**src/rtl/mul_reconstruct.sv**
```systemverilog
// Sequential shift-add multiply-accumulate: PRO = QIN*DIN + RIN, the inverse of the restoring divider.
// Optional MUL_ZERO_SKIP_EN: a zero operand bypasses the CALC iterations.
module mul_reconstruct #(
    parameter int unsigned N  = 5,
    parameter int unsigned CW = 3
) (
    input  logic           clk,
    input  logic           rst,
    input  logic           start,
    input  logic [N-1:0]   QIN,
    input  logic [N-1:0]   DIN,
    input  logic [N-1:0]   RIN,
    output logic           busy,
    output logic           done,
    output logic [2*N-1:0] PRO
);

    typedef enum logic [1:0] {
        StIdle,
        StCalc,
        StAddr,
        StDone
    } state_e;

    state_e          r_state;
    state_e          w_state_d;
    logic [CW-1:0]   r_cnt;
    logic [N:0]      r_a;
    logic [N-1:0]    r_q;
    logic [N-1:0]    r_d;
    logic [N-1:0]    r_r;
    logic [2*N-1:0]  r_pro;
    logic [N:0]      w_sum;
    logic            w_zero;
    logic            w_last;

`ifdef MUL_ZERO_SKIP_EN
    assign w_zero = (QIN == '0) || (DIN == '0);
`else
    assign w_zero = 1'b0;
`endif

    assign w_last = (r_cnt == CW'(N - 1));
    // A < 2^N before each add, so the N+1-bit sum cannot overflow
    assign w_sum  = r_q[0] ? (r_a + {1'b0, r_d}) : r_a;

    always_ff @(posedge clk) begin
        if (rst) begin
            r_state <= StIdle;
        end else begin
            r_state <= w_state_d;
        end
    end

    always_comb begin
        w_state_d = r_state;
        unique case (r_state)
            StIdle: begin
                if (start) begin
                    w_state_d = w_zero ? StAddr : StCalc;
                end
            end
            StCalc: begin
                if (w_last) begin
                    w_state_d = StAddr;
                end
            end
            StAddr:  w_state_d = StDone;
            StDone:  w_state_d = StIdle;
            default: w_state_d = StIdle;
        endcase
    end

    always_ff @(posedge clk) begin
        if (rst) begin
            r_cnt <= '0;
            r_a   <= '0;
            r_q   <= '0;
            r_d   <= '0;
            r_r   <= '0;
            r_pro <= '0;
        end else begin
            unique case (r_state)
                StIdle: begin
                    if (start) begin
                        r_d   <= DIN;
                        r_r   <= RIN;
                        r_a   <= '0;
                        r_cnt <= '0;
                        r_q   <= w_zero ? '0 : QIN;
                    end
                end
                StCalc: begin
                    // {A,Q} <= {sum,Q} >> 1 with a zero shifted into the A MSB
                    r_a   <= {1'b0, w_sum[N:1]};
                    r_q   <= {w_sum[0], r_q[N-1:1]};
                    r_cnt <= r_cnt + CW'(1);
                end
                StAddr: begin
                    r_pro <= {r_a[N-1:0], r_q} + {{N{1'b0}}, r_r};
                end
                default: begin
                end
            endcase
        end
    end

    assign busy = (r_state != StIdle);
    assign done = (r_state == StDone);
    assign PRO  = r_pro;

endmodule

```
**config.mk**
```make
export PLATFORM = ihp-sg13g2
export DESIGN_NAME = mul_reconstruct
export DESIGN_NICKNAME = d
export VERILOG_FILES = /design/src/rtl/mul_reconstruct.sv
export SDC_FILE = /design/constraint.sdc
export NUM_CORES = 1
export LEC_CHECK = 0
export BUFFER_PORTS_ARGS = -buffer_cell sg13g2_buf_2
export CAP_MARGIN = 20
export CORE_UTILIZATION = 62
export DETAILED_ROUTE_END_ITERATION = 7
export GPL_ROUTABILITY_DRIVEN = 0
export PLACE_DENSITY = 0.94
export SETUP_SLACK_MARGIN = 0.5
export SYNTH_ARGS = -nofsm -noshare
export SYNTH_HDL_FRONTEND = slang
export SYNTH_SLANG_ARGS = --single-unit
```
**constraint.sdc**
```tcl
create_clock -name clk -period 2 [get_ports clk]
set_input_delay 0.1 -clock clk [delete_from_list [all_inputs] [get_ports clk]]
set_output_delay 0.1 -clock clk [all_outputs]
set_load 0.02 [all_outputs]
```
==> impl_metrics.yaml, run 1 <==
final_layout:
  drive_above_1_share_pct: 12.4
  finish.instance_area_mm2: 0.00451
  layout.filler_cells: 267
  nNetsFinal: 362
  seq_area_mm2: 0.00171
  multi_input_area_mm2: 0.00194
  insertedDiodeCount: 0
  synthToLayoutAreaGrowth_pct: 17.8
grt:
  number_of_global_route_vias_before_repair: 2012
  grt_antenna_before_repair: 0
  grt_util_overall_pct: 8.39
  grt_start_max_net_pins: 9
  gr_ovfl_total: 0
  first_pass_grt_wire_length_um: 11900
logic_synthesis:
  synth_top_flop_cell: "dfrbpq_1"
  synth-seq-area-share_pct: 44.8
  synthMostInstantiatedCell: "nand2_1"
  synth.cell_area_mm2: 0.00383
  yosys-top-cells-count: "nand2_1 (51), a21oi_1 (40), dfrbpq_1 (35)"
  ys_types: 32
  synth_top_area_cell: "dfrbpq_1"
  ys_ff_latch: 35
  synthesis.area_per_instance_um2: 14.4
  yosysTopAreaCellShare_pct: 44.8
  synth.yosys.warnings: 1
  syn_inst: 265
  yosys-top-cells-area: "dfrbpq_1 (45%), nand2_1 (9.7%), a21oi_1 (9.5%)"
timing:
  worst_slew_margin_rel_pct: 88.7
  totalNegativeSetupSlack_ps: 0
  hold_violation_count_in_the_final_report: 0
  timing.final.crit_period_ps: 1310
  grt_setup_unrepaired: "false"
  post-route-worst-setup-slack_ps: 690
  hold_ws_ps: 49.2
  tightest_slew_ps: 282
  clock.fmax_mhz: 763
  setup_viol: 0
  timing.final.crit_share_pct: 65.5
  report.final.slew_viol_count: 0
  drv_fanout: 0
  fin_skew_ps: 8.32
clock_tree:
  clkTransAtPathRegs_ps: 50
  cts_buffer_depth: 2
  cts-resized-gates: 0
  clock-sinks: 35
  tritoncts_clock_tree: "done"
  clock-root-buffer: "buf_4"
  num_cts_buffers: 9
  hold_buffers: 0
  htreeDepth: 3
  post-cts-setup-buffer-count: 0
  clkLatencyLatePin_ps: 220
setup_path:
  critical_path.startpoint: "r_state[0]"
  cp_max_fo: 7
  timing.critical_path.required_ps: 2100
  critical_path_class: "flip-flop to flip-flop"
  reg2reg_from: "r_state[0]"
  rr_endpoint: "r_cnt[2]"
  r2r_cells: 6
  start_kind: "flip-flop"
  reg2reg_setup_slack_ps: 690
  critPathCapture: "r_cnt[2]"
  crit_path_end_kind: "flip-flop"
  critPathArrivalTime_ps: 1410
floorplanning:
  fp.dieW_um: 114
  ioPinCount: 30
  die_area_mm2: 0.0129
  effective_utilization_at_floorplan_pct: 64.7
  floorplan.rows: 20
  n_tap_cell: 0
  die_boundary_height_um: 114
  fp.coreArea_mm2: 0.00591
placed_design:
  detailed_place_hpwl_um: 5360
  placement.setup.worst_slack_ps: 798
  numPortBuffers: 29
  placedInstanceArea_mm2: 0.00435
routing:
  detail_route.drc_violations: 0
  post_drt_wl_per_cell_um: 20.8
  drtIter0Drc: 135
  drt_pass1_iterations: 4
  final_antenna_net_count: 0
  num_vias: 2033
  avgViaCountPerCell: 5.86
  routed_wirelength_um: 7230
power_and_ir_drop:
  irDropWorstVdd_v: 0.00336
  cell_internal_pwr_mw: 1.19
  share_clk_of_total_power_pct: 23.7
  p_sw_share_pct: 18.1
  total_leakage_power_nw: 110
  combinational_group_share_of_total_power_pct: 8.2
  power.share.sequential_pct: 68.1
  power_switching_mw: 0.263
  power.density_cell_area_mw_per_mm2: 322
status:
  status: "complete, no violations"
flow_run:
  max_cap_viol_count: 0
worst_hold_path:
  worstHoldPathType: "input port to flip-flop"
==> power by group through the flow <==
stage / Clock (mW) / Sequential (mW) / Combinational, mW
floorplan: 0 / 0.995 / 0.0838
global placement: 0 / 1.00 / 0.111
detailed placement: 0 / 1.00 / 0.115
CTS: 0.350 / 0.989 / 0.118
global route: 0.375 / 0.992 / 0.136
finish: 0.344 / 0.990 / 0.119
==> cell type report <==
| cell class | count | share of cell area, % |
|---|---|---|
| multi-input combinational | 206 | 43.0 |
| clock buffer | 9 | 2.90 |
| clock inverter | 5 | 0.603 |
| sequential | 35 | 38.0 |
| tie | 35 | 5.63 |
| timing repair buffer | 44 | 8.25 |
| inverter | 13 | 1.57 |
==> layout by cell type, fill, tap and decap left out, drive strengths merged, types with 2 or more instances in the layout <==
| cell type | netlist | routed |
|---|---|---|
| nand2b | 8 | 8 |
| nand2 | 52 | 52 |
| tiehi | 1 | 35 |
| nor2b | 2 | 2 |
| nor3 | 5 | 5 |
| a221oi | 4 | 4 |
| nand3 | 12 | 12 |
| a21o | 3 | 3 |
| nor2 | 22 | 22 |
| nand3b | 3 | 3 |
| nor4 | 2 | 2 |
| nand4 | 4 | 4 |
| mux2 | 2 | 2 |
| dfrbpq | 35 | 35 |
| or2 | 6 | 6 |
| buf | 10 | 53 |
| o21ai | 12 | 12 |
| and4 | 2 | 2 |
| and2 | 5 | 5 |
| xnor2 | 13 | 13 |
| a22oi | 4 | 4 |
| a21oi | 41 | 41 |
| xor2 | 3 | 3 |
| inv | 13 | 18 |
==> critical path, stage by stage, from the launching register on <==
cell      delay [ps]
dfrbpq_1         210
buf_1            160
nor2b_1          200
buf_1            210
nand3_1          190
nand2b_1         140
a21oi_1           80
==> how the worst min path moves through the flow <==
stage,from,end,cells past startpoint,slack [ps]
detailed placement,RIN[0],r_r[0],3,270
finish,RIN[2],r_r[2],3,50
global route,DIN[0],r_d[0],3,40
CTS,RIN[0],r_r[0],3,40
floorplan,DIN[0],r_d[0],2,210
global placement,RIN[2],r_r[2],3,270
==> metal layers <==
layer / up-vias / track usage (%) / wire length (µm) / part of all wire (%)
Metal1: 1055 / - / - / -
Metal3: 112 / 11.8 / 2870 / 40
Metal2: 866 / 22.5 / 3700 / 51
Metal4: 0 / 0.600 / 657 / 9.1
Metal5: - / 0 / 0 / 0
==> cells by family after synthesis <==
kind of cell,after synthesis,share of synthesized area (%)
flops,35,44.8
mux,2,0.948
buf+inv,23,4.31
compound gates,64,16.3
other cells,1,0.190
simple gates,124,27.3
xor+xnor,16,6.07
==> metrics by stage <==
step / util (%) / total power [mW] / instances
floorplan: - / 1.08 / 299
global placement: 73.6 / 1.11 / 333
detailed placement: 73.6 / 1.12 / 333
CTS: 76.3 / 1.46 / 347
global route: 76.3 / 1.50 / 347
finish: 76.3 / 1.45 / 347
==> registers in the layout, indices dropped and copies added, names as in the netlist <==
signal   count
PRO         10
r_a          5
r_d          5
r_q          5
r_r          5
r_cnt        3
r_state      2
(Power assumes the default switching activity.)
==> run 2: changes to the inputs <==
ABC_AREA = 1   (was unset)
CORE_UTILIZATION = 57   (was 62)
PLACE_DENSITY = 0.9   (was 0.94)
clock period = 1.35 ns   (was 2 ns; I/O delays follow)
==> run 2 against run 1 <==
Against the previous run:
- the flow now finishes with violations (setup timing)
- power is 82% higher
- sequential power is 62% higher
- global-route usage is 0.40 points lower
- register-to-register slack worse by 780 ps
- cell count is 0.86% higher
- clock power is 52% higher
- largest cell class is now sequential cells
==> impl_metrics.yaml, run 2 <==
logic_synthesis:
  synth.yosys.warnings: 1
  synth.cell_area_mm2: 0.00338
  yosys-top-cells-count: "a21oi_1 (42), o21ai_1 (39), dfrbpq_1 (35)"
  synth_top_flop_cell: "dfrbpq_1"
  synthMostInstantiatedCell: "a21oi_1"
  ys_ff_latch: 35
  ys_types: 19
  synth-seq-area-share_pct: 50.7
  synthesis.area_per_instance_um2: 15.3
  yosysTopAreaCellShare_pct: 50.7
  synth_top_area_cell: "dfrbpq_1"
  syn_inst: 221
  yosys-top-cells-area: "dfrbpq_1 (51%), a21oi_1 (11%), o21ai_1 (10%)"
clock_tree:
  num_cts_buffers: 9
  clkLatencyLatePin_ps: 230
  clock-root-buffer: "buf_4"
  htreeDepth: 3
  cts_buffer_depth: 2
  clkTransAtPathRegs_ps: 40
  tritoncts_clock_tree: "done"
  clock-sinks: 35
setup_path:
  critPathCapture: "r_a[0]"
  start_kind: "flip-flop"
  critical_path_class: "flip-flop to flip-flop"
  cp_max_fo: 2
  timing.critical_path.required_ps: 1450
  reg2reg_setup_slack_ps: -90
  critical_path.startpoint: "r_d[1]"
  crit_path_end_kind: "flip-flop"
  reg2reg_from: "r_d[1]"
  critPathArrivalTime_ps: 1540
  r2r_cells: 12
  rr_endpoint: "r_a[0]"
timing:
  hold_violation_count_in_the_final_report: 0
  fin_skew_ps: 6.22
  hold_ws_ps: 22.1
  setup_viol: 2
  timing.final.crit_share_pct: 106
  timing.final.crit_period_ps: 1440
  tightest_slew_ps: 174
  post-route-worst-setup-slack_ps: -87.2
  drv_fanout: 0
  totalNegativeSetupSlack_ps: -103
  worst_slew_margin_rel_pct: 93.0
  clock.fmax_mhz: 696
  report.final.slew_viol_count: 0
  grt_setup_unrepaired: "true"
placed_design:
  numPortBuffers: 29
  detailed_place_hpwl_um: 4640
  dpl.cell_count: 290
  placement.setup.worst_slack_ps: 42.4
power_and_ir_drop:
  total_leakage_power_nw: 101
  power.density_cell_area_mw_per_mm2: 559
  irDropWorstVdd_v: 0.00421
worst_hold_path:
  worstHoldPathType: "input port to flip-flop"
final_layout:
  layout.cells.most_common: "buf_1"
  layout.filler_cells: 220
  largest_register_ff_count: 10
  top_library_cells_by_usage_in_the_layout_fill_and_taps_aside: "buf_1 (44), o21ai_1 (39), tiehi (35), buf_2 (35), a21oi_1 (33)"
  insertedDiodeCount: 0
  nNetsFinal: 363
  drive_above_1_share_pct: 26.0
  seq_area_mm2: 0.00173
  finish.cell_count_without_fillers: 350
  multi_input_area_mm2: 0.00155
  synthToLayoutAreaGrowth_pct: 39.8
routing:
  routed_wirelength_um: 7850
  detail_route.drc_violations: 0
  num_vias: 2003
  drt_pass1_iterations: 5
  drtIter0Drc: 148
  route.top_layer_used: "Metal4"
  drt-metal2-wl_um: 4140
  metal3_wirelength_um: 2810
  metal4_wirelength_um: 911
  post_drt_wl_per_cell_um: 22.4
  final_antenna_net_count: 0
  avgViaCountPerCell: 5.72
floorplanning:
  fp.coreArea_mm2: 0.00577
  n_tap_cell: 0
  ioPinCount: 30
  die_area_mm2: 0.0126
  fp.dieW_um: 112
  die_boundary_height_um: 112
  effective_utilization_at_floorplan_pct: 58.6
  floorplan.rows: 20
grt:
  gr_ovfl_total: 0
  grt_start_max_net_pins: 9
  first_pass_grt_wire_length_um: 10800
  grt_antenna_before_repair: 0
  number_of_global_route_vias_before_repair: 1724
  grt_util_overall_pct: 7.99
status:
  status: "finished with violations"
  violated_checks: "setup timing"
flow_run:
  max_cap_viol_count: 0
-- run 2: cell count changes after synthesis, moves of 5 or more --
cell | before | now
nand2_1 | 51 | 21
o21ai_1 | 12 | 39
nor2_1 | 21 | 8
inv_1 | 13 | 24
nand3_1 | 12 | 3
xor2_1 | 3 | 10
nand2b_1 | 8 | 2
and2_1 | 5 | 0
nand2_2 | 1 | 6
or2_1 | 5 | 0
-- run 2: area by class of cell --
type | count | area share [%]
Clock inverter | 5 | 0.576
Clock buffer | 11 | 3.07
Sequential cell | 35 | 36.5
Multi-Input combinational cell | 152 | 32.7
Timing Repair Buffer | 88 | 18.6
Tie cell | 35 | 5.37
Inverter | 24 | 3.15
-- run 2: kinds of logic after synthesis --
family          Yosys count  share of synthesized area, %
compound gates           82                          22.2
xor+xnor                 21                          9.01
buf+inv                  33                          5.79
flops                    35                          50.7
other cells               1                         0.215
simple gates             49                          12.1
-- run 2: worst min path at each step --
stage           start    endpoint  depth (start not counted)
5_1_grt           rst  r_state[1]                          2
2_1_floorplan  DIN[0]      r_d[0]                          2
6_report          rst    r_cnt[1]                          2
4_1_cts           rst    r_cnt[1]                          2
3_5_place_dp      rst  r_state[0]                          2
3_3_place_gp      rst  r_state[0]                          2
-- run 2: repair_timing --
item,4_1_cts,5_1_grt
endpoints found under the hold margin,1,0
setup buffers,20,23
endpoints found under the setup margin,33,35
hold buffers,1,0
resized for setup,17,41
pin swaps,8,23
-- run 2: layer usage --
layer	up-vias	global-route usage, %
Metal3	150	10.3
Metal1	982	-
Metal4	0	0
Metal5	-	0
Metal2	871	23.4
-- run 2: where the power goes --
part	switching [mW]	internal [mW]	total (mW)
Sequential	0.0590	1.54	1.60
Clock	0.252	0.272	0.524
Combinational	0.282	0.241	0.523
-- run 2: worst max-delay path, cell delays in order, from the launching register on --
cell and delay [ps]:
dfrbpq_1 200, xor2_1 170, buf_1 110, buf_1 70, buf_1 80, buf_1 80
buf_1 70, buf_1 60, buf_1 60, buf_2 80, xnor2_1 80, o21ai_1 130
a21oi_1 110
-- run 2: per-stage QoR --
stage                     area, µm²  total power, mW  utilization [%]
after global placement         3940             1.92             68.3
after global routing           4730             2.76             81.9
final                          4730             2.64             81.9
after CTS                      4320             2.49             74.9
after detailed placement       3940             1.94             68.3
after floorplan                3630             1.83                -
==> run 3: changes to the inputs <==
REMOVE_ABC_BUFFERS = 1   (was unset)
==> run 3 against run 2 <==
Against the previous run:
- the flow now finishes without violations
- routed wire length increased by 7.6%
- clock skew is 1.5 ps higher
- utilization shrank 1.0 points
- sequential power is essentially flat
- setup slack gained 120 ps
- sequential cell count is the same
- cell count shrank 2.9%
- non-clock buffer count is 8 lower
- clock-buffer cell count shrank 2
- critical path depth shrank 1
- sequential share of layout area grew 0.55 points
- first-iteration DRC count rose by 44%
- critical endpoint is now r_a[4]
- largest power group unchanged
==> impl_metrics.yaml, run 3 (synthesized netlist as in run 2, its figures left out) <==
status:
  status: "complete, no violations"
final_layout:
  layout.filler_cells: 222
  nNetsFinal: 355
  largest_register_ff_count: 10
  insertedDiodeCount: 0
  layout.cells.most_common: "o21ai_1"
  multi_input_area_mm2: 0.00155
  seq_area_mm2: 0.00173
  top_library_cells_by_usage_in_the_layout_fill_and_taps_aside: "o21ai_1 (39), buf_2 (36), tiehi (35)"
  synthToLayoutAreaGrowth_pct: 38.0
  finish.cell_count_without_fillers: 340
  drive_above_1_share_pct: 27.9
  finalCoreUtilization_pct: 80.9
grt:
  number_of_global_route_vias_before_repair: 1720
  grt_util_overall_pct: 7.45
  grt_start_max_net_pins: 9
  gr_ovfl_total: 0
  grt_antenna_before_repair: 0
  first_pass_grt_wire_length_um: 10200
setup_path:
  critPathArrivalTime_ps: 1420
  cp_max_fo: 2
  timing.critical_path.max_delay_family: "simple AND/OR/NAND/NOR gates"
  critical_path.most_common_cell: "o21ai_1"
  critical_path_class: "flip-flop to flip-flop"
  crit_path_end_kind: "flip-flop"
  timing.critical_path.required_ps: 1450
  path_buf_inv: 0
  crit_path_max_incr_delay_ps: 200
  worst_path_max_delay_cell: "dfrbpq_2"
  start_kind: "flip-flop"
  path_cells: "xor2_1 > nand2b_1 > o21ai_1 > nand2_1 > o21ai_1 > nand2_1 > o21ai_1 > nand2_1 > o21ai_1 > nand3_1 > a21oi_1"
worst_hold_path:
  worstHoldPathType: "input port to flip-flop"
timing:
  fin_skew_ps: 7.76
  tightest_slew_ps: 182
  drv_fanout: 0
  hold_ws_ps: 52.7
  hold_violation_count_in_the_final_report: 0
  report.final.slew_viol_count: 0
  clock.fmax_mhz: 758
  worst_slew_margin_rel_pct: 92.7
  grt_setup_unrepaired: "true"
  setup_viol: 0
  timing.final.crit_share_pct: 97.7
  timing.final.crit_period_ps: 1320
routing:
  metal4_wirelength_um: 718
  metal3_wirelength_um: 3210
  detail_route.drc_violations: 0
  avgViaCountPerCell: 6.02
  num_vias: 2047
  drt_pass1_iterations: 4
  final_antenna_net_count: 0
  routed_wirelength_um: 8450
  drtIter0Drc: 213
  drt-metal2-wl_um: 4530
  post_drt_wl_per_cell_um: 24.9
floorplanning:
  die_area_mm2: 0.0126
  die_boundary_height_um: 112
  fp.coreArea_mm2: 0.00577
  floorplan.rows: 20
  fp.dieW_um: 112
  effective_utilization_at_floorplan_pct: 58.6
  n_tap_cell: 0
  ioPinCount: 30
power_and_ir_drop:
  irDropWorstVdd_v: 0.00406
  total_leakage_power_nw: 105
  power.density_cell_area_mw_per_mm2: 570
placed_design:
  numPortBuffers: 29
  dpl.cell_count: 289
  detailed_place_hpwl_um: 4490
clock_tree:
  clock-sinks: 35
  htreeDepth: 3
  tritoncts_clock_tree: "done"
  num_cts_buffers: 9
  clkTransAtPathRegs_ps: 40
  clkLatencyLatePin_ps: 230
  cts_buffer_depth: 2
  clock-root-buffer: "buf_4"
flow_run:
  max_cap_viol_count: 0
[run 3: worst register-to-register path, stage by stage, from the launching register on]
cell      delay, ps
dfrbpq_2        200
xor2_1          140
nand2b_1        100
o21ai_1          80
nand2_1          90
o21ai_1          80
nand2_1          80
o21ai_1          80
nand2_1         100
o21ai_1          70
nand3_1         120
a21oi_1          80
[run 3: power breakdown]
| part | switching [mW] | internal [mW] |
|---|---|---|
| clock | 0.277 | 0.256 |
| combinational | 0.293 | 0.238 |
| sequential | 0.0589 | 1.54 |
[run 3: final cells by class]
type | instances | area share, %
Multi-Input combinational cell | 152 | 33.2
Inverter | 24 | 3.23
Clock inverter | 5 | 0.583
Sequential cell | 35 | 37.1
Clock buffer | 9 | 2.80
Tie cell | 35 | 5.44
Timing Repair Buffer | 80 | 17.7
[run 3: repair_timing]
action | 4_1_cts | 5_1_grt
resized for setup | 17 | 41
hold buffers | 1 | 0
setup buffers | 20 | 16
endpoints found under the hold margin | 2 | 0
setup endpoints to repair | 33 | 32
pin swaps | 5 | 18
[run 3: per-layer routing]
metal / track usage (%) / share of wire (%) / vias up
Metal2: 21.0 / 54 / 974
Metal1: - / - / 960
Metal4: 0 / 8.5 / 0
Metal3: 10.2 / 38 / 113
Metal5: 0 / 0 / -
[run 3: per-stage QoR]
step / setup WS (ps) / power (mW) / setup TNS [ps] / area [µm²]
after floorplan: 130 / 1.81 / 0 / 3560
after global placement: 130 / 1.92 / 0 / 3940
after detailed placement: 33.4 / 1.94 / 0 / 3940
after CTS: 139 / 2.49 / 0 / 4320
after global routing: -51.5 / 2.75 / -119 / 4670
final: 30.4 / 2.66 / 0 / 4670
[run 3: worst paths after layout]
path / to / slack (ps) / start / depth (start not counted)
min reg2reg: r_cnt[2] / 320 / r_cnt[2] / 1
max: r_a[4] / 30 / r_a[1] / 11
max reg2reg: r_a[4] / 30 / r_a[1] / 11
min: r_d[3] / 50 / DIN[3] / 3
